===== src/rtl/hypot_isqrt_if.sv =====
// Start/ready handshake and result bus between the square-root unit and its neighbours.
// The unit drives ready/busy/done and the results; the upstream stage drives start/radicand.
interface hypot_isqrt_seq_if #(
    parameter int unsigned RAD_W = 18
) ();
    localparam int unsigned ROOT_W = RAD_W / 2;

    logic              start;
    logic [RAD_W-1:0]  radicand;
    logic              ready;
    logic              busy;
    logic              done;
    logic [ROOT_W-1:0] root;
    logic [ROOT_W:0]   rem;

    modport master (
        output start, radicand,
        input  ready, busy, done, root, rem
    );

    modport slave (
        input  start, radicand,
        output ready, busy, done, root, rem
    );
endinterface


===== src/rtl/hypot_isqrt_seq.sv =====
// Sequential digit-by-digit integer square root: one root bit per clock,
// floor or round-to-nearest root plus the floor remainder.
module hypot_isqrt_seq #(
    parameter int unsigned RAD_W = 18,
    parameter bit          ROUND = 1'b0
) (
    input  logic              clk,
    input  logic              rst_n,
    hypot_isqrt_seq_if.slave  bus
);
    localparam int unsigned ROOT_W = RAD_W / 2;
    localparam int unsigned REM_W  = ROOT_W + 2;
    localparam int unsigned CNT_W  = (ROOT_W > 1) ? $clog2(ROOT_W) : 1;

    typedef enum logic [1:0] {S_IDLE, S_CALC, S_DONE} state_t;

    state_t            state_q, state_d;
    logic [CNT_W-1:0]  cnt_q, cnt_d;
    logic [RAD_W-1:0]  sh_q, sh_d;
    logic [ROOT_W-1:0] root_w_q, root_w_d;
    logic [REM_W-1:0]  rem_w_q, rem_w_d;
    logic [ROOT_W-1:0] root_q, root_d;
    logic [ROOT_W:0]   rem_q, rem_d;
    logic              ready_q, busy_q, done_q;

    logic [REM_W+1:0]  r2;
    logic [REM_W+1:0]  t;
    logic              ge;
    logic [REM_W-1:0]  rem_step;
    logic [ROOT_W-1:0] root_step;
    logic [ROOT_W-1:0] root_out;

    // One restoring-subtraction step of the digit-by-digit root
    always_comb begin
        r2        = {rem_w_q, sh_q[RAD_W-1 -: 2]};
        t         = {2'b00, root_w_q, 2'b01};
        ge        = (r2 >= t);
        rem_step  = ge ? REM_W'(r2 - t) : REM_W'(r2);
        root_step = {root_w_q[ROOT_W-2:0], ge};
        root_out  = root_step;
        // Round up when N exceeds r^2 + r, unless the root is already all ones
        if (ROUND && (REM_W'(root_step) < rem_step) && !(&root_step)) begin
            root_out = ROOT_W'(root_step + ROOT_W'(1));
        end
    end

    always_comb begin
        state_d  = state_q;
        cnt_d    = cnt_q;
        sh_d     = sh_q;
        root_w_d = root_w_q;
        rem_w_d  = rem_w_q;
        root_d   = root_q;
        rem_d    = rem_q;
        unique case (state_q)
            S_IDLE: begin
                if (bus.start) begin
                    sh_d     = bus.radicand;
                    root_w_d = '0;
                    rem_w_d  = '0;
                    cnt_d    = CNT_W'(ROOT_W - 1);
                    state_d  = S_CALC;
                end
            end
            S_CALC: begin
                sh_d     = {sh_q[RAD_W-3:0], 2'b00};
                root_w_d = root_step;
                rem_w_d  = rem_step;
                cnt_d    = cnt_q - CNT_W'(1);
                if (cnt_q == '0) begin
                    root_d  = root_out;
                    rem_d   = rem_step[ROOT_W:0];
                    state_d = S_DONE;
                end
            end
            S_DONE:  state_d = S_IDLE;
            default: state_d = S_IDLE;
        endcase
    end

    // Status flags are registered from the next state so they track state_q exactly
    always_ff @(posedge clk or negedge rst_n) begin
        if (!rst_n) begin
            state_q  <= S_IDLE;
            cnt_q    <= '0;
            sh_q     <= '0;
            root_w_q <= '0;
            rem_w_q  <= '0;
            root_q   <= '0;
            rem_q    <= '0;
            ready_q  <= 1'b1;
            busy_q   <= 1'b0;
            done_q   <= 1'b0;
        end else begin
            state_q  <= state_d;
            cnt_q    <= cnt_d;
            sh_q     <= sh_d;
            root_w_q <= root_w_d;
            rem_w_q  <= rem_w_d;
            root_q   <= root_d;
            rem_q    <= rem_d;
            ready_q  <= (state_d == S_IDLE);
            busy_q   <= (state_d == S_CALC);
            done_q   <= (state_d == S_DONE);
        end
    end

    assign bus.ready = ready_q;
    assign bus.busy  = busy_q;
    assign bus.done  = done_q;
    assign bus.root  = root_q;
    assign bus.rem   = rem_q;
endmodule


===== src/flat_wrapper.sv =====
// flat-port wrapper written by rule: the top's interface ports become plain ports
module hypot_isqrt_seq_flat 
#(
    parameter int unsigned RAD_W = 18,
    parameter bit          ROUND = 1'b0
)
  (clk, rst_n, bus_start, bus_radicand, bus_ready, bus_busy, bus_done, bus_root, bus_rem);
  hypot_isqrt_seq_if #(.RAD_W(RAD_W)) bus_i ();
  input  logic clk;
  input  logic rst_n;
  input wire logic [$bits(bus_i.start)-1:0] bus_start;
  input wire logic [$bits(bus_i.radicand)-1:0] bus_radicand;
  output wire logic [$bits(bus_i.ready)-1:0] bus_ready;
  output wire logic [$bits(bus_i.busy)-1:0] bus_busy;
  output wire logic [$bits(bus_i.done)-1:0] bus_done;
  output wire logic [$bits(bus_i.root)-1:0] bus_root;
  output wire logic [$bits(bus_i.rem)-1:0] bus_rem;
  assign bus_i.start = bus_start;
  assign bus_i.radicand = bus_radicand;
  assign bus_ready = bus_i.ready;
  assign bus_busy = bus_i.busy;
  assign bus_done = bus_i.done;
  assign bus_root = bus_i.root;
  assign bus_rem = bus_i.rem;
  hypot_isqrt_seq #(.RAD_W(RAD_W), .ROUND(ROUND)) u_core (.clk(clk), .rst_n(rst_n), .bus(bus_i));
endmodule

===== config.mk =====
export PLATFORM = asap7
export DESIGN_NAME = hypot_isqrt_seq_flat
export DESIGN_NICKNAME = d
export VERILOG_FILES = /design/src/rtl/hypot_isqrt_if.sv /design/src/rtl/hypot_isqrt_seq.sv /design/src/flat_wrapper.sv
export SDC_FILE = /design/constraint.sdc
export NUM_CORES = 1
export LEC_CHECK = 0
export BUFFER_PORTS_ARGS = -buffer_cell BUFx2_ASAP7_75t_R
export CAP_MARGIN = 20
export CORE_ASPECT_RATIO = 2
export CORE_UTILIZATION = 55
export CORNER = BC
export CTS_BUF_LIST = BUFx4_ASAP7_75t_R
export CTS_CLUSTER_SIZE = 28
export DETAILED_ROUTE_END_ITERATION = 7
export HOLD_SLACK_MARGIN = 5.0
export PLACE_DENSITY = 0.77
export RECOVER_POWER = 25
export SYNTH_ARGS = -nofsm -noshare
export SYNTH_HDL_FRONTEND = slang
export SYNTH_SLANG_ARGS = --single-unit

===== constraint.sdc =====
# times in ps, capacitances in fF
create_clock -name clk -period 250 [get_ports clk]
set_clock_uncertainty 15 [all_clocks]
set_input_delay 12.5 -clock clk [delete_from_list [all_inputs] [get_ports clk]]
set_output_delay 12.5 -clock clk [all_outputs]
set_load 1 [all_outputs]

==> results of run 1 <==
timing repair:
action	4_1_cts	5_1_grt
pin swaps	6	5
hold buffers	66	0
hold endpoints to repair	70	0
endpoints found under the setup margin	21	22
setup buffers	1	2
resized for setup	2	0
cell usage in the layout, fill, tap and decap left out, types with 12 or more instances in the layout:
cell type and n:
BUFx2 109, DFFASRHQNx1 64, TIEHIx1 64, INVx1 59, BUFx3 42, AND2x2 21
AO22x1 18, AOI22x1 18, OA21x2 17, OR3x1 15, AO32x1 13, OAI22x1 13
AOI21x1 12
synthesized netlist by cell type, drive strengths merged:
master	n	area (µm²)
AOI211	1	0.175
OR2	1	0.0875
NAND2	11	0.962
OA211	8	0.933
AOI22	18	2.62
AO221	1	0.146
XNOR2	15	2.57
OAI21	5	0.583
AO32	13	1.52
AOI21	12	1.40
OAI22	13	1.90
FA	1	0.204
AOI221	1	0.204
OA21	17	1.74
AO21	3	0.262
NAND3	1	0.160
OR3	16	1.44
BUF	20	1.53
NOR2	2	0.175
AND3	3	0.262
AND4	2	0.204
INV	60	2.62
XOR2	3	0.481
AND2	21	1.84
TIEHI	1	0.0437
DFFASRHQN	64	24.3
OA31	2	0.437
MAJ	3	0.394
AO22	18	2.36
logic make-up after synthesis:
family / after synthesis / synth area share
compound gates: 112 / 0.277
xor+xnor: 18 / 0.0592
fa+ha+maj: 4 / 0.0116
buf+inv: 80 / 0.0807
flops: 64 / 0.471
other cells: 1 / 0.000849
simple gates: 57 / 0.0996
routing by layer:
metal | share of wire | GRT usage
M2 | 0.27 | 0.183
M3 | 0.61 | 0.260
M4 | 0.082 | 0.0273
M5 | 0.037 | 0.0383
M6 | 0 | 0
M7 | 0 | 0
power groups by stage:
stage	clock, mW	sequential [mW]	combinational, mW
floorplan	0	0.838	1.49
global placement	0	0.843	1.84
detailed placement	0	0.847	1.86
CTS	0.242	0.837	1.92
global route	0.252	0.849	2.01
finish	0.241	0.837	1.94
per-stage QoR:
step | hold WS [ps] | instances | util
CTS | 10.4 | 645 | 0.749
global route | 12.0 | 647 | 0.750
floorplan | -28.3 | 399 | -
finish | 12.7 | 647 | 0.750
detailed placement | 15.2 | 563 | 0.681
global placement | 15.1 | 563 | 0.681
state kept, by name (all words and copies together), names as in the netlist:
| signal | flops |
|---|---|
| u_core.sh_q | 18 |
| u_core.bus.rem | 10 |
| u_core.root_w_q | 9 |
| u_core.bus.ready | 1 |
| u_core.rem_w_q | 11 |
| u_core.bus.root | 9 |
| u_core.bus.done | 1 |
| u_core.cnt_q | 4 |
| u_core.bus.busy | 1 |
critical path, delay by kind of cell (launching register included):
kind            cells  cell delay (ps)
compound gates      4               86
xor+xnor            1               18
fa+ha+maj           2               43
buf+inv             1               18
flops               1               44
simple gates        1               20
area by class of cell:
type	instances	area [µm²]
Sequential cell	64	24.3
Multi-Input combinational cell	191	23.1
Fill cell	446	22.9
Timing Repair Buffer	153	11.9
Tap cell	100	2.92
Tie cell	64	2.80
Inverter	60	2.64
Clock buffer	10	1.02
Clock inverter	5	0.321
worst paths after layout:
| check | slack (ps) | depth (start not counted) | end |
|---|---|---|---|
| min reg2reg | 24 | 1 | u_core.sh_q[9]$_DFFE_PN0P_ |
| min | 13 | 7 | u_core.sh_q[12]$_DFFE_PN0P_ |
| min in group asynchronous | 15 | 7 | u_core.bus.ready$_DFF_PN1_ |
| max reg2reg | -12 | 9 | u_core.rem_w_q[4]$_DFFE_PN0P_ |
| max | -12 | 9 | u_core.rem_w_q[4]$_DFFE_PN0P_ |
| max in group asynchronous | 146 | 8 | u_core.root_w_q[5]$_DFFE_PN0P_ |
==> impl_metrics.tcl, run 1 <==
set metrics [dict create \
    p_sw_frac 0.405 \
    clkSinkCount 64 \
    drtIter0Drc 74 \
    status "finished, violations left" \
    finalMaxSlewViolations 0 \
    yosys_warnings 1 \
    synth.cell_area_um2 51.5 \
    path_class "flop to flop" \
    groute.usage.overall 0.106 \
    startpoint_type "flop" \
    rows 50 \
    die_area_um2 139 \
    m2_length_um 314 \
    ant_nets 0 \
    h-tree-depth 3 \
    final_cell_area_um2 68.9 \
    worst_slack_ps -12.3 \
    hpwlAfterDp_um 798 \
    maxCapViolCount 0 \
    cts.path.max_buffers 2 \
    wl_m4_um 95 \
    gp_congestion 0.550 \
    core_um2 91.9 \
    pwr-share-clk 0.080 \
    max_freq_mhz 3810 \
    initial_core_util 0.561 \
    area_growth_pct 33.8 \
    place_ws_ps -13.5 \
    die_w_um 8.84 \
    syn_avg_cell_area_um2 0.153 \
    vias 3994 \
    layout.nets 565 \
    internal_power_mw 1.80 \
    power.density_nw_per_um2 43900 \
    slowest_delay_ps 44 \
    tritoncts "done" \
    arrival_ps 278 \
    fin_tns_setup_ps -149 \
    first_pass_iters 6 \
    antenna_cells 0 \
    grt_pass1_wl_mm 1.86 \
    crit_path_frequent_cell "OA211x2" \
    max-slew-margin-rel 0.592 \
    leakagePower_nw 32.9 \
    crit_chain "AND2x2, FAx1, MAJx2, OA211x2, OA211x2, BUFx6f, OA21x2, XNOR2x1, OAI22x1" \
    setup_viol 21 \
    switchingPower_mw 1.23 \
    grt_start_max_net_pins 40 \
    finalCriticalPeriod_ps 262 \
    grt_pass1_vias 3976 \
    io_buffers 42 \
    reg2reg_from "u_core.sh_q[16]$_DFFE_PN0P_" \
    pin_count 43 \
    timing.critical_path.required_ps 266 \
    wl_m3_um 699 \
    post_dp_cell_area_um2 62.5 \
    min-delay-start "bus_radicand[12]" \
    wl_per_cell_um 1.78 \
    grt-ovfl-total 0 \
    ir_drop_v 0.00897 \
    synth_cells 336 \
    hold_class "primary input to flop" \
    comb_power_share 0.643 \
    yosysSeqAreaShare 0.471 \
    drive_gt1_frac 0.419 \
    clock_latency_ps 47 \
    power_mw 3.02 \
    viasPerCell 6.17 \
    critical_path.max_fanout 6 \
    violations "setup timing" \
    timing.critical_path.from "u_core.sh_q[16]$_DFFE_PN0P_" \
    endpoint_kind "flop" \
    finalHoldViolCount 0 \
    chipHeight_um 15.7 \
    wl_mm 1.15 \
    path_clk_slew_ps 17 \
    synth-seq-cells 64 \
    tightest_slew_ps 131 \
    cts_made_buffers 9 \
    p_seq_frac 0.277 \
    cts_root_buf "BUFx4" \
    slowest_stage "DFFASRHQNx1" \
    drc_errors 0 \
    timing.final.crit_share 1.05 \
    ys_types 32 \
    rsz0062_at_grt "yes" \
]
(Power assumes the default switching activity.)
==> run 2: changes to the inputs <==
CORE_UTILIZATION = 61   (was 55)
PLACE_DENSITY = 0.81   (was 0.77)
clock period = 260 ps   (was 250 ps; I/O delays follow)
==> impl_metrics.tcl, run 2 (synthesis results as in run 1) <==
set metrics [dict create \
    status "finished, violations left" \
    violations "setup timing" \
    hold_class "primary input to asynchronous set/reset pin" \
    h-tree-depth 3 \
    ir_drop_v 0.00928 \
    rsz0062_at_grt "yes" \
    wl_m3_um 767 \
    setup_viol 9 \
    grt_pass1_wl_mm 2.02 \
    finalCriticalPeriod_ps 266 \
    startpoint_type "flop" \
    grt_start_max_net_pins 57 \
    die_area_um2 127 \
    m2_length_um 328 \
    maxCapViolCount 0 \
    io_buffers 42 \
    slowest_stage "DFFASRHQNx1" \
    regMostFlops "u_core.sh_q" \
    vias 4168 \
    ant_nets 0 \
    wl_per_cell_um 1.98 \
    crit_chain "INVx2, FAx1, MAJx2, OA211x2, OA211x2, BUFx6f, OA21x2, XNOR2x1, OAI22x1" \
    cts_made_buffers 9 \
    timing.critical_path.required_ps 276 \
    cts_root_buf "BUFx4" \
    max_freq_mhz 3750 \
    wl_m4_um 133 \
    first_pass_iters 4 \
    mostFrequentLayoutCells "BUFx2 (108), DFFASRHQNx1 (64), TIEHIx1 (64)" \
    initial_core_util 0.632 \
    core_um2 81.5 \
    gp_congestion 0.549 \
    pin_count 43 \
    drtIter0Drc 77 \
    drive_gt1_frac 0.413 \
    grt_pass1_vias 4031 \
    viasPerCell 6.55 \
    reg2regPathDepth 9 \
    mostFrequentLayoutCell "BUFx2" \
    wl_mm 1.26 \
    leakagePower_nw 32.7 \
    place_ws_ps -3.79 \
    largest_reg_flops 18 \
    arrival_ps 282 \
    timing.critical_path.from "u_core.root_w_q[0]$_DFFE_PN0P_" \
    reg2reg_from "u_core.root_w_q[0]$_DFFE_PN0P_" \
    groute.usage.overall 0.130 \
    clkSinkCount 64 \
    chipHeight_um 15.0 \
    path_class "flop to flop" \
    antenna_cells 0 \
    area_growth_pct 32.7 \
    slowest_delay_ps 48 \
    top_layer_used "M5" \
    power_mw 2.92 \
    critical_path.max_fanout 7 \
    cts.path.max_buffers 2 \
    worst_slack_ps -6.39 \
    timing.final.crit_share 1.02 \
    endpoint_kind "flop" \
    clock_latency_ps 47 \
    finalMaxSlewViolations 0 \
    tightest_slew_ps 214 \
    drc_errors 0 \
    tritoncts "done" \
    power.density_nw_per_um2 42800 \
    hpwlAfterDp_um 788 \
    layout.nets 559 \
    rows 47 \
    finalHoldViolCount 0 \
    path_clk_slew_ps 18 \
    die_w_um 8.50 \
    crit_path_frequent_cell "OA211x2" \
    max-slew-margin-rel 0.330 \
    grt-ovfl-total 0 \
]
==> run 2: cell type report <==
| class | count | area (µm²) |
|---|---|---|
| tie cells | 64 | 2.80 |
| multi-input cells | 191 | 23.1 |
| repair buffers | 147 | 11.4 |
| clock buffers | 12 | 1.22 |
| clock inverters | 4 | 0.262 |
| inverters | 60 | 2.64 |
| flip-flops and latches | 64 | 24.3 |
| well taps | 94 | 2.74 |
| fillers | 336 | 13.2 |
==> run 2: worst paths after layout <==
check                                           endpoint  slack [ps]
max in group asynchronous  u_core.bus.rem[7]$_DFFE_PN0P_         112
min in group clk             u_core.sh_q[14]$_DFFE_PN0P_          12
setup reg to reg           u_core.rem_w_q[3]$_DFFE_PN0P_          -6
hold / removal               u_core.sh_q[11]$_DFFE_PN0P_           8
hold reg to reg              u_core.sh_q[14]$_DFFE_PN0P_          24
setup / recovery           u_core.rem_w_q[3]$_DFFE_PN0P_          -6
==> run 2: report_power, final <==
| part | total, mW | switching, mW | internal [mW] |
|---|---|---|---|
| sequential | 0.807 | 0.153 | 0.655 |
| combinational | 1.86 | 0.907 | 0.955 |
| clock | 0.255 | 0.140 | 0.116 |
==> run 2: timing repair <==
action | in CTS | in global routing
setup endpoints to repair | 8 | 16
endpoints found under the hold margin | 96 | 0
setup buffers | 3 | 0
hold buffers | 65 | 0
gates resized for setup | 1 | 0
pin swaps | 1 | 5
cloned | 0 | 0
==> run 2: layer usage <==
metal | vias up | global-route usage
M7 | - | 0
M3 | 338 | 0.318
M2 | 2320 | 0.235
M1 | 1477 | -
M5 | 0 | 0.0349
M4 | 33 | 0.0318
M6 | 0 | 0
==> run 2: through the flow <==
step                hold WS, ps  TNS (ps)  instance area (µm²)  utilization  instances
floorplan                 -27.8     -54.5                 54.3            -        399
global placement           3.12     -1.37                 61.9        0.759        552
detailed placement         3.02     -11.4                 61.9        0.759        552
CTS                        6.98     -6.69                 68.5        0.839        636
global route               6.71     -67.0                 68.4        0.839        636
finish                     7.64     -32.8                 68.4        0.839        636
==> run 2: worst max-delay path, delay by kind of cell, from the launching register on <==
kind	cells	cell delay, ps
buf+inv	2	31
fa+ha+maj	2	46
xor+xnor	1	19
flops	1	48
compound gates	4	88
